`src/rtl/dmem_pkg.sv`:
```
// Shared types and helpers for the data-memory responder.
// Holds the FSM state type, byte-lane names and the byte merge helper.
package dmem_pkg;

  typedef enum logic [1:0] {
    IDLE = 2'd0,
    WAIT = 2'd1,
    RESP = 2'd2
  } state_t;

  localparam logic [1:0] LANE0 = 2'd0;
  localparam logic [1:0] LANE1 = 2'd1;
  localparam logic [1:0] LANE2 = 2'd2;
  localparam logic [1:0] LANE3 = 2'd3;

  function automatic logic [31:0] byte_merge(input logic [31:0] oldWord,
                                             input logic [7:0]  byteVal,
                                             input logic [1:0]  lane);
    logic [31:0] merged;
    merged = oldWord;
    case (lane)
      LANE0:   merged[7:0]   = byteVal;
      LANE1:   merged[15:8]  = byteVal;
      LANE2:   merged[23:16] = byteVal;
      default: merged[31:24] = byteVal;
    endcase
    return merged;
  endfunction

endpackage

```
`src/rtl/dmem_array.sv`:
```
// Word-organised RAM: synchronous byte-enabled write, combinational read.
// Contents are deliberately not reset.
module dmem_array #(
  parameter int DEPTH_WORDS = 64,
  parameter int IDX_W       = $clog2(DEPTH_WORDS)
) (
  input  logic             clk,
  input  logic             wrEn,
  input  logic [3:0]       byteEn,
  input  logic [IDX_W-1:0] wrIdx,
  input  logic [31:0]      wrData,
  input  logic [IDX_W-1:0] rdIdx,
  output logic [31:0]      rdData
);

  logic [31:0] mem [DEPTH_WORDS];

  always_ff @(posedge clk) begin
    for (int b = 0; b < 4; b++) begin
      if (wrEn && byteEn[b]) begin
        mem[wrIdx][b*8 +: 8] <= wrData[b*8 +: 8];
      end
    end
  end

  assign rdData = mem[rdIdx];

endmodule

```
`src/rtl/dmem_responder.sv`:
```
// Memory-stage load/store responder: accept, hold for LATENCY edges, commit, answer once.
// state | meaning
// IDLE  | ready for a request; with LATENCY=1 the accept edge is also the commit edge
// WAIT  | request held, down-counter running toward the commit edge
// RESP  | one-cycle response strobe, then back to IDLE
module dmem_responder
  import dmem_pkg::*;
#(
  parameter int DEPTH_WORDS = 64,
  parameter int LATENCY     = 2
) (
  input  logic        clk,
  input  logic        reset,
  input  logic        req_valid,
  output logic        req_ready,
  input  logic        req_we,
  input  logic        req_byte,
  input  logic [31:0] req_addr,
  input  logic [31:0] req_wdata,
  output logic        resp_valid,
  output logic [31:0] resp_rdata,
  output logic        resp_err
);

  localparam int IDX_W = $clog2(DEPTH_WORDS);

  state_t      state, stateNext;
  logic [3:0]  cnt;
  logic        heldWe, heldByte;
  logic [31:0] heldAddr, heldWdata;

  logic        accept, commit;
  logic        curWe, curByte, curErr;
  logic [31:0] curAddr, curWdata;
  logic [1:0]  curLane;
  logic [31:0] rdWord, wrWord;
  logic [3:0]  byteEn;
  logic        wrEn;

  assign req_ready = (state == IDLE);
  assign accept    = req_valid && req_ready;

  always_comb begin
    stateNext = state;
    commit    = 1'b0;
    case (state)
      IDLE: begin
        if (req_valid) begin
          if (LATENCY == 1) begin
            stateNext = RESP;
            commit    = 1'b1;
          end else begin
            stateNext = WAIT;
          end
        end
      end
      WAIT: begin
        if (cnt == 4'd1) begin
          stateNext = RESP;
          commit    = 1'b1;
        end
      end
      RESP:    stateNext = IDLE;
      default: stateNext = IDLE;
    endcase
  end

  // Only a LATENCY=1 build commits from IDLE, where the request is still on the live inputs.
  always_comb begin
    if (state == IDLE) begin
      curWe    = req_we;
      curByte  = req_byte;
      curAddr  = req_addr;
      curWdata = req_wdata;
    end else begin
      curWe    = heldWe;
      curByte  = heldByte;
      curAddr  = heldAddr;
      curWdata = heldWdata;
    end
  end

  assign curLane = curAddr[1:0];
  assign curErr  = (curAddr[31:IDX_W+2] != '0) || (!curByte && (curLane != LANE0));
  assign wrEn    = commit && curWe && !curErr;
  assign byteEn  = curByte ? (4'b0001 << curLane) : 4'b1111;
  assign wrWord  = curByte ? byte_merge(rdWord, curWdata[7:0], curLane) : curWdata;

  dmem_array #(
    .DEPTH_WORDS(DEPTH_WORDS),
    .IDX_W      (IDX_W)
  ) u_array (
    .clk   (clk),
    .wrEn  (wrEn),
    .byteEn(byteEn),
    .wrIdx (curAddr[IDX_W+1:2]),
    .wrData(wrWord),
    .rdIdx (curAddr[IDX_W+1:2]),
    .rdData(rdWord)
  );

  always_ff @(posedge clk or negedge reset) begin
    if (!reset) begin
      state <= IDLE;
    end else begin
      state <= stateNext;
    end
  end

  always_ff @(posedge clk or negedge reset) begin
    if (!reset) begin
      cnt       <= 4'd0;
      heldWe    <= 1'b0;
      heldByte  <= 1'b0;
      heldAddr  <= 32'd0;
      heldWdata <= 32'd0;
    end else if (accept) begin
      cnt       <= 4'(LATENCY - 1);
      heldWe    <= req_we;
      heldByte  <= req_byte;
      heldAddr  <= req_addr;
      heldWdata <= req_wdata;
    end else if (state == WAIT) begin
      cnt <= cnt - 4'd1;
    end
  end

  always_ff @(posedge clk or negedge reset) begin
    if (!reset) begin
      resp_valid <= 1'b0;
      resp_rdata <= 32'd0;
      resp_err   <= 1'b0;
    end else begin
      resp_valid <= commit;
      if (commit) begin
        resp_rdata <= (curErr || curWe) ? 32'd0 : rdWord;
        resp_err   <= curErr;
      end
    end
  end

endmodule

```
`config.mk`:
```
export PLATFORM = asap7
export DESIGN_NAME = dmem_responder
export DESIGN_NICKNAME = d
export VERILOG_FILES = /design/src/rtl/dmem_pkg.sv /design/src/rtl/dmem_array.sv /design/src/rtl/dmem_responder.sv
export SDC_FILE = /design/constraint.sdc
export NUM_CORES = 2
export LEC_CHECK = 0
export BUFFER_PORTS_ARGS = -buffer_cell BUFx4_ASAP7_75t_R
export CELL_PAD_IN_SITES_DETAIL_PLACEMENT = 1
export CELL_PAD_IN_SITES_GLOBAL_PLACEMENT = 2
export CORE_MARGIN = 1
export CORE_UTILIZATION = 44
export CORNER = TC
export DETAILED_ROUTE_END_ITERATION = 12
export MAX_ROUTING_LAYER = M5
export PLACE_DENSITY = 0.92
export SLEW_MARGIN = 20
export SYNTH_ARGS = -nofsm -noshare
export SYNTH_HDL_FRONTEND = slang
export SYNTH_SLANG_ARGS = --single-unit
```
`constraint.sdc`:
```
# times in ps, capacitances in fF
create_clock -name clk -period 490 [get_ports clk]
set_clock_uncertainty 5 [all_clocks]
set_input_delay 24.5 -clock clk [delete_from_list [all_inputs] [get_ports clk]]
set_output_delay 24.5 -clock clk [all_outputs]
set_load 2 [all_outputs]
```
==> reports/results.txt <==
GRT Residual Overflow - 0
Post-Syn Area - 1430 sq um
pin count of the biggest net entering global routing - 79
Final Cell Area - 1570 sq um
NetSw - 8.40 mW
Total Power - 20.7 mW
Sw Share - 40.6%
fmax - 1930 MHz
yosys warns - 1
area share of the largest cell type after synthesis - 41.8%
Synth Register Bits - 2154
Starting Density - 44.2%
Largest stage delay, worst path - 56 ps
worst reg2reg setup slack - -27 ps
post-route ant nets - 0
final max-slew violation count - 0
fraction of registers with async set/reset - 4.92%
# IOs - 104
dominant synthesized flop cell - DFFHQNx1
crit-path cells - BUFx3, BUFx2, AO21x2, NAND2x2, BUFx10, AOI21x1, AO222x2, AO221x1, AO22x1, OR4x1, AO32x1
fin crit share - 106%
placer congestion estimate - 0.704
Clock Power Share - 24.0%
RSZ-0062 raised after global routing - true
Worst-Skew Late Latency - 122 ps
Combinational Power Share - 50.0%
DR vias/cell - 9.54
area leader, netlist - DFFHQNx1
root buffer cell - BUFx16f
final setup violation count - 352
Critical R2R Launch - state[1]
Fill cells - 19.4k
Placement Rows - 210
Worst EP arrival - 622 ps
CP max-delay cell - DFFASRHQNx1
Critical path buffers and inverters - 3
DR vias - 111k
Lkg Pwr - 1580 nW
min Tclk post-route - 517 ps
Slew headroom - 34.6%
CTS sink cnt - 2154
R2R depth - 11
Max rail drop VDD - 8.75 mV
first-pass GRT wire length - 68.6 mm
layout overhead on the synthesized area - 10.2%
initial DRC count - 3128
status - complete, but fails checks
internal power - 12.3 mW
DR DRC count - 0
max-cap violations - 0
sequential power share - 26.0%
Hold Path Class - in -> reg
Synth top cells by count - AO21x1 (2214), DFFHQNx1 (2048), NOR2x1 (1639), BUFx2 (871), NAND2x1 (822)
element type at the critical path end - flop
Synth Instances - 10.5k
die area - 3480 sq um
Seq/Total Area, Yosys - 44.7%
worst-margin pin slew - 209 ps
failing checks - negative setup slack
final hold vios - 0
Area after DPL - 1470 sq um
Reg-to-Reg End - resp_rdata[30]
DR pass1 iterations - 5
final core area utilization - 48.7%
die height - 59.0 um
CTS tree - built
Synth area leaders - DFFHQNx1 (42%), AO21x1 (14%), NOR2x1 (10%), NAND2x1 (5.0%), BUFx2 (4.4%)
required time worst endpoint - 595 ps
Routed WL per cell - 4.27 um
CTS H-tree depth - 3
clk buf depth - 3
core area - 3230 sq um
top-count cell post-synth - AO21x1
share of layout cells above drive strength 1 - 29.7%
nets@finish - 11.0k
Worst Hold End - heldAddr[7]
Hold Crit Start - req_addr[7]
vias in the first global route - 97.8k
Yosys cell types - 50
Power Dens Cells - 13100 nW/um^2
setup ws final - -27.1 ps
Critical Path Fanout Max - 38
final WL - 49.9 mm
top cell family by delay on the critical path - compound AO/OA/AOI/OAI gates
Final HPWL DP - 32.7 mm
die width - 59.0 um
Diodes inserted - 0
Mapped Avg Cell Area - 0.136 sq um
Crit Path Class - reg -> reg
hold path depth - 7
Worst Setup Start Kind - flop
Total GRT Usage - 21.4%
TritonCTS buffer count - 115
Port Buffer Count - 103
Reg clk slew, reported paths - 20 ps
sequential cells by signal (all words and copies together), names as in the netlist:
| register | flops |
|---|---|
| resp_err | 1 |
| heldByte | 1 |
| heldWdata | 32 |
| cnt | 4 |
| heldAddr | 32 |
| heldWe | 1 |
| u_array.mem | 2048 |
| resp_valid | 1 |
| state | 2 |
| resp_rdata | 32 |
cells in the final DEF, fill, tap and decap left out, drive strengths merged, types with 214 or more instances in the layout:
cell type / instances
AO21: 2216
DFFHQN: 2048
NOR2: 1641
BUF: 1455
NAND2: 824
OA21: 613
AND2: 319
OA222: 239
OA22: 226
OAI22: 214
area by class of cell:
class                           count  area [sq um]  area share, %
Sequential cell                  2154           637           40.5
Timing Repair Buffer             1272           127           8.09
Tap cell                          632          18.4           1.17
Clock buffer                      183          64.7           4.12
Clock inverter                     30          4.59          0.292
Inverter                          104          4.62          0.294
Tie cell                          106          4.64          0.295
Multi-Input combinational cell   7196           711           45.2
Timing Repair inverter              1        0.0583        0.00371
logic make-up after synthesis:
logic type,Yosys count,share of synthesized area [%]
AO/OA/AOI/OAI,3845,28.7
XOR/XNOR,1,0.0112
buffers and inverters,1122,5.78
flip-flops,2154,44.7
other,1,0.00306
AND/OR/NAND/NOR,3350,20.8
power by group through the flow:
stage / Combinational (mW) / Sequential, mW / Clock [mW]
finish: 10.3 / 5.37 / 4.96
global route: 10.4 / 5.37 / 5.07
CTS: 9.89 / 5.37 / 4.91
detailed placement: 9.69 / 5.54 / 0
global placement: 9.65 / 5.53 / 0
floorplan: 7.01 / 5.52 / 0
worst max-delay path by stage:
| stage | from | end | slack, ps | cells past startpoint |
|---|---|---|---|---|
| 4_1_cts | state[1] | resp_rdata[22] | 0.9 | 11 |
| 3_3_place_gp | state[0] | u_array.mem[60][18] | 3 | 8 |
| 6_report | state[1] | resp_rdata[30] | -27 | 11 |
| 2_1_floorplan | state[1] | resp_rdata[27] | 54 | 13 |
| 5_1_grt | state[1] | resp_rdata[30] | -20 | 11 |
| 3_5_place_dp | state[1] | u_array.mem[59][6] | 0.7 | 9 |
tightest hold or removal path, delay by kind of cell:
| family | cells | cell delay, ps |
|---|---|---|
| AO/OA/AOI/OAI | 1 | 21 |
| buffers and inverters | 6 | 116 |
routing by layer:
layer / track usage [%] / wire, um / up-vias
M7: - / 0 / -
M4: 4.27 / 7430 / 966
M5: 3.15 / 1660 / 0
M3: 35.2 / 24800 / 9715
M2: 37.1 / 16000 / 63400
M1: - / - / 37400
M6: - / 0 / 0
stage by stage:
stage	setup WS (ps)	cells	setup TNS [ps]	hold WS, ps
CTS	0.941	11700	0	0.0411
floorplan	54.2	10600	0	-1.66
global route	-20.0	11700	-2055	16.1
detailed placement	0.691	11000	0	47.5
finish	-27.1	11700	-2596	22.4
global placement	2.59	11000	0	46.5
what timing repair did:
action | CTS | global route
endpoints found under the hold margin | 198 | 0
hold buffers | 409 | 0
gates cloned | 0 | 5
gates resized for setup | 8 | 95
setup buffers | 1 | 14
pin swaps | 1 | 18
setup endpoints to repair | 76 | 535
No activity file was read; power rests on OpenSTA's default activity.
